===== src/rtl/ram4_arbiter.sv =====
// ram4_arbiter
//   Two-requester round-robin arbiter and access sequencer for the 4-word
//   register-file RAM. A winning request is latched in IDLE, presented to the
//   RAM for exactly one ACCESS cycle, and acknowledged in the RESP cycle with
//   the word the RAM held at that address (read-before-write on writes).
//
// Ports
//   clk, clr                 clock; synchronous active-high reset
//   req_a/we_a/addr_a/wdata_a  requester A (instruction fetch) request
//   ack_a, rdata_a           one-cycle ack to A and its read data
//   req_b/we_b/addr_b/wdata_b  requester B (load/store) request
//   ack_b, rdata_b           one-cycle ack to B and its read data
//   ram_addr/ram_din/ram_we  RAM inputs (this block is their only driver)
//   ram_dout                 RAM combinational read data
//   busy                     high in ACCESS and RESP
module ram4_arbiter #(
    parameter int WORDSIZE  = 8,
    parameter int ADDR_SIZE = 2
) (
    input  logic                 clk,
    input  logic                 clr,
    input  logic                 req_a,
    input  logic                 we_a,
    input  logic [ADDR_SIZE-1:0] addr_a,
    input  logic [WORDSIZE-1:0]  wdata_a,
    output logic                 ack_a,
    output logic [WORDSIZE-1:0]  rdata_a,
    input  logic                 req_b,
    input  logic                 we_b,
    input  logic [ADDR_SIZE-1:0] addr_b,
    input  logic [WORDSIZE-1:0]  wdata_b,
    output logic                 ack_b,
    output logic [WORDSIZE-1:0]  rdata_b,
    output logic [ADDR_SIZE-1:0] ram_addr,
    output logic [WORDSIZE-1:0]  ram_din,
    output logic                 ram_we,
    input  logic [WORDSIZE-1:0]  ram_dout,
    output logic                 busy
);

    typedef enum logic [1:0] {
        IDLE   = 2'd0,
        ACCESS = 2'd1,
        RESP   = 2'd2
    } state_t;

    state_t                state, state_next;
    logic                  last_b;   // 1: B was served last, so A wins a tie
    logic                  owner_b;  // 1: the access in flight belongs to B
    logic [ADDR_SIZE-1:0]  lat_addr;
    logic [WORDSIZE-1:0]   lat_wdata;
    logic                  lat_we;
    logic                  any_req;
    logic                  grant_b;

    assign any_req = req_a | req_b;
    // B wins when it is alone, or when both ask and A was served last.
    assign grant_b = req_b & (~req_a | ~last_b);

    // NOTE: state_next gets its default before the case so that no path
    // leaves it unassigned, which would otherwise infer a latch.
    always_comb begin
        state_next = state;
        case (state)
            IDLE:    if (any_req) state_next = ACCESS;
            ACCESS:  state_next = RESP;
            RESP:    state_next = IDLE;
            default: state_next = IDLE;
        endcase
    end

    // NOTE: all registers use non-blocking assignments so every flop samples
    // the pre-edge values; the RAM read data captured at the end of ACCESS is
    // therefore the word before the write commits.
    always_ff @(posedge clk) begin
        if (clr) begin
            state     <= IDLE;
            last_b    <= 1'b1;
            owner_b   <= 1'b0;
            lat_addr  <= '0;
            lat_wdata <= '0;
            lat_we    <= 1'b0;
            rdata_a   <= '0;
            rdata_b   <= '0;
        end else begin
            state <= state_next;
            if (state == IDLE && any_req) begin
                owner_b   <= grant_b;
                last_b    <= grant_b;
                lat_addr  <= grant_b ? addr_b  : addr_a;
                lat_wdata <= grant_b ? wdata_b : wdata_a;
                lat_we    <= grant_b ? we_b    : we_a;
            end
            if (state == ACCESS) begin
                if (owner_b) rdata_b <= ram_dout;
                else         rdata_a <= ram_dout;
            end
        end
    end

    // The latched request drives the RAM continuously; only the write enable
    // is gated, so a write can happen in ACCESS and nowhere else.
    assign ram_addr = lat_addr;
    assign ram_din  = lat_wdata;
    assign ram_we   = (state == ACCESS) & lat_we;
    assign ack_a    = (state == RESP) & ~owner_b;
    assign ack_b    = (state == RESP) &  owner_b;
    assign busy     = (state != IDLE);

endmodule


===== config.mk =====
export PLATFORM = ihp-sg13g2
export DESIGN_NAME = ram4_arbiter
export DESIGN_NICKNAME = d
export VERILOG_FILES = /design/src/rtl/ram4_arbiter.sv
export SDC_FILE = /design/constraint.sdc
export NUM_CORES = 1
export LEC_CHECK = 0
export BUFFER_PORTS_ARGS = -buffer_cell sg13g2_buf_2
export CAP_MARGIN = 25
export CORE_MARGIN = 20
export CORE_UTILIZATION = 45
export DETAILED_ROUTE_END_ITERATION = 8
export GPL_TIMING_DRIVEN = 0
export PLACE_DENSITY = 0.86
export SYNTH_ARGS = -nofsm -noshare
export SYNTH_HDL_FRONTEND = slang
export SYNTH_SLANG_ARGS = --single-unit

===== constraint.sdc =====
create_clock -name clk -period 0.8 [get_ports clk]
set_clock_uncertainty 0.05 [all_clocks]
set_input_delay 0.24 -clock clk [delete_from_list [all_inputs] [get_ports clk]]
set_output_delay 0.24 -clock clk [all_outputs]
set_load 0.03 [all_outputs]

===== ihp-sg13g2_excerpts/config.mk =====
# Excerpt of ihp-sg13g2/config.mk
# A value set with ?= is a default, which the design's own settings replace.
export DONT_USE_CELLS += \
sg13g2_lgcp_1 \
sg13g2_sighold \
sg13g2_slgcp_1 \
sg13g2_dfrbp_2
export MIN_ROUTING_LAYER    ?= Metal2
export MAX_ROUTING_LAYER    ?= Metal5

===== ihp-sg13g2_excerpts/tech.lef =====
# Excerpt of ihp-sg13g2/lef/sg13g2_tech.lef
LAYER Metal1
  TYPE ROUTING ;
  DIRECTION HORIZONTAL ;
  PITCH 0.42 ;
  WIDTH 0.16 ;
END Metal1
LAYER Metal2
  TYPE ROUTING ;
  DIRECTION VERTICAL ;
  PITCH 0.48 ;
  WIDTH 0.20 ;
END Metal2
LAYER Metal3
  TYPE ROUTING ;
  DIRECTION HORIZONTAL ;
  PITCH 0.42 ;
  WIDTH 0.20 ;
END Metal3
LAYER Metal4
  TYPE ROUTING ;
  DIRECTION VERTICAL ;
  PITCH 0.48 ;
  WIDTH 0.20 ;
END Metal4
LAYER Metal5
  TYPE ROUTING ;
  DIRECTION HORIZONTAL ;
  PITCH 0.42 ;
  WIDTH 0.20 ;
END Metal5
# Excerpt of ihp-sg13g2/lef/sg13g2_stdcell.lef
SITE CoreSite
  CLASS CORE ;
  SIZE 0.48 BY 3.78 ;
END CoreSite

===== ihp-sg13g2_excerpts/setRC.tcl =====
# Excerpt of ihp-sg13g2/setRC.tcl
# Resistance in kohm and capacitance in pF, per um of wire. Final timing uses extracted values instead.
set_layer_rc -layer Metal2 -resistance 2.53519E-03 -capacitance 1.69121E-04
set_layer_rc -layer Metal3 -resistance 1.54329E-03 -capacitance 1.82832E-04
set_layer_rc -layer Metal4 -resistance 6.31424E-04 -capacitance 1.66454E-04
set_layer_rc -layer Metal5 -resistance 6.84051E-04 -capacitance 8.57431E-05
set_wire_rc -signal -resistance 2.07259E-03 -capacitance 1.73072E-04
set_wire_rc -clock -resistance 2.48603E-03 -capacitance 1.44812E-04

===== ihp-sg13g2_excerpts/cells.lib =====
/* Parts of the Liberty data used for synthesis and timing (excerpt, values as in the source).
   Cells: for some kinds of gate, the type with the most total area after synthesis. Some cells of
   the worst setup path after synthesis are included. Delay tables are given for some arcs of that
   path, cut to the rows and columns near its slews and loads. Other cells, attributes and tables
   are omitted. */
/* ihp-sg13g2/lib/sg13g2_stdcell_typ_1p20V_25C.lib */
library (sg13g2_stdcell_typ_1p20V_25C) {
  delay_model : table_lookup;
  capacitive_load_unit (1,pf);
  leakage_power_unit : "1pW";
  time_unit : "1ns";
  voltage_unit : "1V";
  input_threshold_pct_fall : 50;
  input_threshold_pct_rise : 50;
  nom_temperature : 25;
  nom_voltage : 1.2;
  output_threshold_pct_fall : 50;
  output_threshold_pct_rise : 50;
  slew_lower_threshold_pct_fall : 20;
  slew_lower_threshold_pct_rise : 20;
  slew_upper_threshold_pct_fall : 80;
  slew_upper_threshold_pct_rise : 80;
  operating_conditions (sg13g2_stdcell_typ_1p20V_25C) {
    process : 1;
    temperature : 25;
    voltage : 1.2;
  }
  lu_table_template (TIMING_DELAY_7x7ds1) {
    variable_1 : input_net_transition;
    variable_2 : total_output_net_capacitance;
  }
  cell (sg13g2_a221oi_1) {
    area : 14.5152;
    cell_leakage_power : 157.856;
    pin (Y) {
      direction : "output";
      function : "!((A1*A2)+(B1*B2)+C1)";
      max_capacitance : 0.3;
    }
    pin (A1) {
      direction : "input";
      capacitance : 0.00296655;
    }
    pin (A2) {
      direction : "input";
      capacitance : 0.00300247;
    }
    pin (B1) {
      direction : "input";
      capacitance : 0.00292453;
    }
    pin (B2) {
      direction : "input";
      capacitance : 0.00302059;
    }
    pin (C1) {
      direction : "input";
      capacitance : 0.0028559;
    }
  }
  cell (sg13g2_and2_1) {
    area : 9.072;
    cell_leakage_power : 137.61;
    pin (X) {
      direction : "output";
      function : "(A*B)";
      max_capacitance : 0.3;
    }
    pin (A) {
      direction : "input";
      capacitance : 0.00254256;
    }
    pin (B) {
      direction : "input";
      capacitance : 0.00253612;
    }
  }
  cell (sg13g2_buf_2) {
    area : 9.072;
    pin (X) {
      direction : "output";
      function : "A";
      max_capacitance : 0.6;
      timing () {
        related_pin : "A";
        timing_sense : positive_unate;
        timing_type : combinational;
        cell_fall (TIMING_DELAY_7x7ds1) {
          index_1 ("0.0186, 0.0966, 0.174");
          index_2 ("0.001, 0.0468");
          values ( \
            "0.0610477, 0.122568", \
            "0.0973287, 0.160149", \
            "0.121182, 0.185907" \
          );
        }
      }
    }
    pin (A) {
      direction : "input";
      capacitance : 0.00261926;
    }
  }
  cell (sg13g2_buf_4) {
    area : 14.5152;
    pin (X) {
      direction : "output";
      function : "A";
      max_capacitance : 1.2;
      timing () {
        related_pin : "A";
        timing_sense : positive_unate;
        timing_type : combinational;
        cell_fall (TIMING_DELAY_7x7ds1) {
          index_1 ("0.0186, 0.0966");
          index_2 ("0.001, 0.0936, 0.156");
          values ( \
            "0.0624446, 0.126646, 0.162059", \
            "0.0998451, 0.165055, 0.200625" \
          );
        }
      }
    }
    pin (A) {
      direction : "input";
      capacitance : 0.00370215;
    }
  }
  cell (sg13g2_dfrbpq_1) {
    area : 48.9888;
    cell_leakage_power : 510.516;
    pin (Q) {
      direction : "output";
      function : "IQ";
      max_capacitance : 0.3;
      timing () {
        related_pin : "CLK";
        timing_sense : non_unate;
        timing_type : rising_edge;
        cell_fall (TIMING_DELAY_7x7ds1) {
          index_1 ("0.0186, 0.0966, 0.174");
          index_2 ("0.001, 0.0234, 0.039");
          values ( \
            "0.154285, 0.209118, 0.243731", \
            "0.191894, 0.246853, 0.281603", \
            "0.217177, 0.272107, 0.306819" \
          );
        }
      }
    }
    pin (CLK) {
      direction : "input";
      capacitance : 0.00276968;
    }
    pin (D) {
      direction : "input";
      capacitance : 0.00141962;
    }
    pin (RESET_B) {
      direction : "input";
      capacitance : 0.00508666;
    }
    ff (IQ,IQN) {
      clear : "RESET_B'";
      clocked_on : "CLK";
      next_state : "D";
    }
  }
  cell (sg13g2_nand3_1) {
    area : 9.072;
    cell_leakage_power : 87.1848;
    pin (Y) {
      direction : "output";
      function : "!(A*B*C)";
      max_capacitance : 0.3;
    }
    pin (A) {
      direction : "input";
      capacitance : 0.00287977;
    }
    pin (B) {
      direction : "input";
      capacitance : 0.00300949;
    }
    pin (C) {
      direction : "input";
      capacitance : 0.00297917;
    }
  }
  cell (sg13g2_nor3_1) {
    area : 9.072;
    pin (Y) {
      direction : "output";
      function : "!(A+B+C)";
      max_capacitance : 0.3;
      timing () {
        related_pin : "A";
        timing_sense : negative_unate;
        timing_type : combinational;
        cell_rise (TIMING_DELAY_7x7ds1) {
          index_1 ("0.0186, 0.0966");
          index_2 ("0.001, 0.0234, 0.039");
          values ( \
            "0.0767666, 0.275602, 0.412142", \
            "0.10234, 0.302984, 0.439952" \
          );
        }
      }
    }
    pin (A) {
      direction : "input";
      capacitance : 0.00301098;
    }
    pin (B) {
      direction : "input";
      capacitance : 0.00302226;
    }
    pin (C) {
      direction : "input";
      capacitance : 0.00289876;
    }
  }
  cell (sg13g2_o21ai_1) {
    area : 9.072;
    cell_leakage_power : 126.64;
    pin (Y) {
      direction : "output";
      function : "!((A1+A2)*B1)";
      max_capacitance : 0.3;
    }
    pin (A1) {
      direction : "input";
      capacitance : 0.00337155;
    }
    pin (A2) {
      direction : "input";
      capacitance : 0.0033406;
    }
    pin (B1) {
      direction : "input";
      capacitance : 0.00320963;
    }
  }
}

# Use of the excerpt's cells after synthesis
synth_cells_by_type:
  columns: ["cell_type", "count", "total_area_um2"]
  rows:
  - ["dfrbpq_1", 31, 1518.7]
  - ["a221oi_1", 22, 319.3]
  - ["o21ai_1", 21, 190.5]
  - ["nand3_1", 17, 154.2]
  - ["and2_1", 12, 108.9]
  - ["buf_2", 7, 63.5]
  - ["buf_4", 3, 43.5]
  - ["nor3_1", 2, 18.1]
  - ["types not in the excerpt (14)", 61, 491.7]
  - ["total", 176, 2908.5]

# Cell delays on the worst setup path before layout
# No wires, ideal clock.
synth_path_start:
  path_type: "reg-to-output"
  launch_clock_arrival_ns: 0.0000
synth_path_arcs:
  columns: ["cell_type", "pins", "edge_in_out", "in_slew_ns", "load_pF", "cell_delay_ns", "t_out_ns"]
  rows:
  - ["dfrbpq_1", "CLK -> Q", "rise -> fall", 0.0000, 0.0054, 0.1562, 0.1562]
  - ["buf_2", "A -> X", "fall -> fall", 0.0272, 0.0354, 0.1113, 0.2675]
  - ["buf_4", "A -> X", "fall -> fall", 0.0655, 0.0289, 0.1045, 0.3720]
  - ["nor3_1", "A -> Y", "fall -> rise", 0.0380, 0.0300, 0.3402, 0.7122]
synth_capture:
  t_arrival_ns: 0.7122
  t_required_ns: 0.5100
  setup_slack_ns: -0.2022

==> metrics.csv <==
stage,metric,value,unit
power_and_ir_drop,cell leakage power,123,nW
yosys,Synth Area per Inst,16.5,um2
run_status,failing checks,negative setup slack,
clock_network,CTS tree,built,
clock_network,CTS buffer count,9,
timing,Slew HR,90.8,%
yosys,Area contributors post-synth,"dfrbpq_1, a221oi_1, o21ai_1",
die,n_taps,0,
place,dpl ws,-452,ps
yosys,"Primary FF master, synth",dfrbpq_1,
worst_setup_path,CP arrival,920,ps
finish,fraction of layout cells with a size suffix above 1,43.7,%
min_path,Worst Hold End,ram_addr[0],
worst_setup_path,Max stage delay on crit path,200,ps
worst_setup_path,Critical path buffers and inverters,5,
clock_network,clk slew on worst S/H paths,40,ps
die,chip width,120,um
clock_network,CTS Buffer Depth,2,
min_path,worst hold stages,3,
drt,routed vias/inst,6.19,
drt,ANT nets after route,0,
finish,fillers,151,
power_and_ir_drop,peak supply drop,7.55,mV
worst_setup_path,worst r2r src,owner_b,
global_routing,largest net degree at the start of global routing,9,
global_routing,global-route wire length before repair,14000,um
finish,Multi-input gate area,0.00116,mm2
place,placed cell count,285,
timing,Slew @ Worst Pin,232,ps
worst_setup_path,Reg2Reg Depth,7,
yosys,cells after synthesis,176,
worst_setup_path,"slowest stage cell, crit path",dfrbpq_2,
drt,Routed WL,10200,um
worst_setup_path,R2R setup slack,-260,ps
global_routing,grt total ovfl,0,
run_status,status,"finished, violations left",
clock_network,# clock sinks,31,
worst_setup_path,CP Cell Sequence,"buf_8, buf_16, inv_2, buf_8, nor3_2, buf_8",
drt,post-route DRC violation count,0,
global_routing,Metal2 usage,24.3,%
worst_setup_path,crit path max fanout,5,
place,HPWL Detailed,6080,um
clock_network,CTS root buf,buf_4,
finish,Area Growth Syn to Fin,82.5,%
yosys,Yosys top cell area share,52.2,%
global_routing,initial antenna violation count,0,
place,GPL Wtd Cong,0.556,
drt,first-pass iteration count of the detailed router,5,
yosys,Synth Warn #,1,
finish,final net count,368,
timing,final hold viol count,0,
finish,Layout Cells excl Fill,339,
drt,Metal2 wire length,4890,um
timing,setup repair after global routing missed its margin,true,
min_path,Min-Delay Startpoint,addr_a[0],
timing,worst setup margin,-408,ps
worst_setup_path,R2R Path End,rdata_b[6],
drt,wire length on Metal3,4090,um
drt,Metal4 wire length,1210,um
global_routing,routing usage on Metal4,0.700,%
worst_setup_path,Crit Path Category,register to output port,
worst_setup_path,CP most frequent cell,buf_8,
clock_network,cts hold-fix bufs,0,
yosys,"count leader, synth",dfrbpq_1,
timing,max frequency,828,MHz
yosys,Synth area leader,dfrbpq_1,
worst_setup_path,Critical Path Source Type,register,
global_routing,gr busiest metal,Metal2,
timing,Period minus WS final,1210,ps
clock_network,later-pin clock latency in the skew report,220,ps
drt,WL per Instance,30.0,um
finish,n_diodes,0,
die,num rows,20,
yosys,sequential share of the synthesized area,52.2,%
global_routing,vias in the first global route,1991,
power_and_ir_drop,Pwr Total,4.29,mW
timing,endpoints failing setup,36,
place,PortBufs,63,
power_and_ir_drop,PwrDens,809,mW/mm2
worst_setup_path,cell family with most CP delay,buffers and inverters,
min_path,Hold WC Path Type,input pin to register,
global_routing,GRT Total Usage,9.02,%
timing,pins over their fanout limit,0,
clock_network,H-tree level count,3,
drt,DR vias,2100,
finish,flip-flop and latch area,0.00157,mm2
die,initial core utilization,48.0,%
die,die area,0.0145,mm2
run,# Max-Cap Violations,0,
timing,"Slew Viols, Final",0,
yosys,Mapped Area,0.00291,mm2
drt,DRT iter0 DRCs,177,
timing,final worst-path cycle share,151,%
die,Core ar.,0.00606,mm2
die,Chip Height,120,um
worst_setup_path,Critical Path RT,510,ps
timing,Hold Slack,165,ps
yosys,Post-synth top cells,"dfrbpq_1, a221oi_1, o21ai_1",
global_routing,grt Metal3 use,12.7,%
die,io pins,64,
worst_setup_path,crit end category,output port,
yosys,synthesized flop and latch total,31,
yosys,Netlist cell types,22,
==> per-layer routing <==
metal   vias up  share of wire [%]
Metal1      952                  -
Metal2      987                 48
Metal3      161                 40
Metal4        0                 12
Metal5        -                  0
==> registers in the layout, indices dropped and copies added, names as in the netlist <==
register / cells
last_b: 1
lat_we: 1
owner_b: 1
ram_addr: 2
ram_din: 8
rdata_a: 8
rdata_b: 8
state: 2
==> worst reg2reg max path, stage delays in order (launching register included) <==
cell and delay [ps]:
dfrbpq_2 200, buf_8 80, buf_16 70, buf_16 70
buf_16 60, buf_1 160, nand3_1 170, a21oi_1 90
==> kinds of logic after synthesis <==
logic type,count (synthesis),share of synthesized area [%]
AOI/OAI and AO/OA,61,23.1
buffers and inverters,32,8.86
DFF,31,52.2
other,1,0.250
and+or+nand+nor,51,15.5
==> layout make-up <==
class,instances,share of cell area (%)
Buffer,14,4.99
Clock buffer,15,3.28
Clock inverter,1,0.103
Inverter,16,1.81
Multi-Input combinational cell,112,21.9
Sequential cell,31,29.6
Tie cell,31,4.24
Timing Repair Buffer,119,34.1
==> report_power, final <==
| group | total, mW | internal [mW] | switching, mW |
|---|---|---|---|
| combinational | 1.07 | 0.601 | 0.466 |
| clock | 0.915 | 0.499 | 0.416 |
| sequential | 2.31 | 2.25 | 0.0573 |
| total | 4.29 | 3.35 | 0.939 |
==> layout by cell type, fill, tap and decap left out, types with 3 or more instances in the layout <==
cell      count
inv_1        14
tiehi        31
nand3_1      17
nand2_1       9
o21ai_1      21
nor2_2        3
a221oi_1     22
a21oi_1      16
dfrbpq_2     28
buf_16        7
buf_8        46
and2_1       11
dfrbpq_1      3
buf_1        42
buf_4        11
buf_2        42
==> how the worst max path moves through the flow <==
stage,cells after the start,from,endpoint
after floorplan,3,owner_b,ack_a
after global placement,5,req_b,ram_din[7]
after detailed placement,6,owner_b,ack_a
after CTS,6,owner_b,ack_a
after global routing,6,owner_b,ack_a
final,6,owner_b,ack_b
==> repair_timing <==
item	CTS	global route
gates cloned	0	0
hold endpoints to repair	0	0
pin swaps	14	18
resized for setup	126	18
setup buffers	25	16
setup endpoints to repair	59	60
==> stage by stage <==
| stage | instance area [um2] | TNS [ps] | util [%] |
|---|---|---|---|
| after detailed placement | 3950 | -9770 | 65.1 |
| after global routing | 5310 | -9210 | 87.6 |
| after floorplan | 3260 | -61.8 | - |
| after CTS | 5000 | -4450 | 82.5 |
| final | 5310 | -7090 | 87.6 |
| after global placement | 3830 | -2860 | 63.2 |
(Power assumes the default switching activity.)
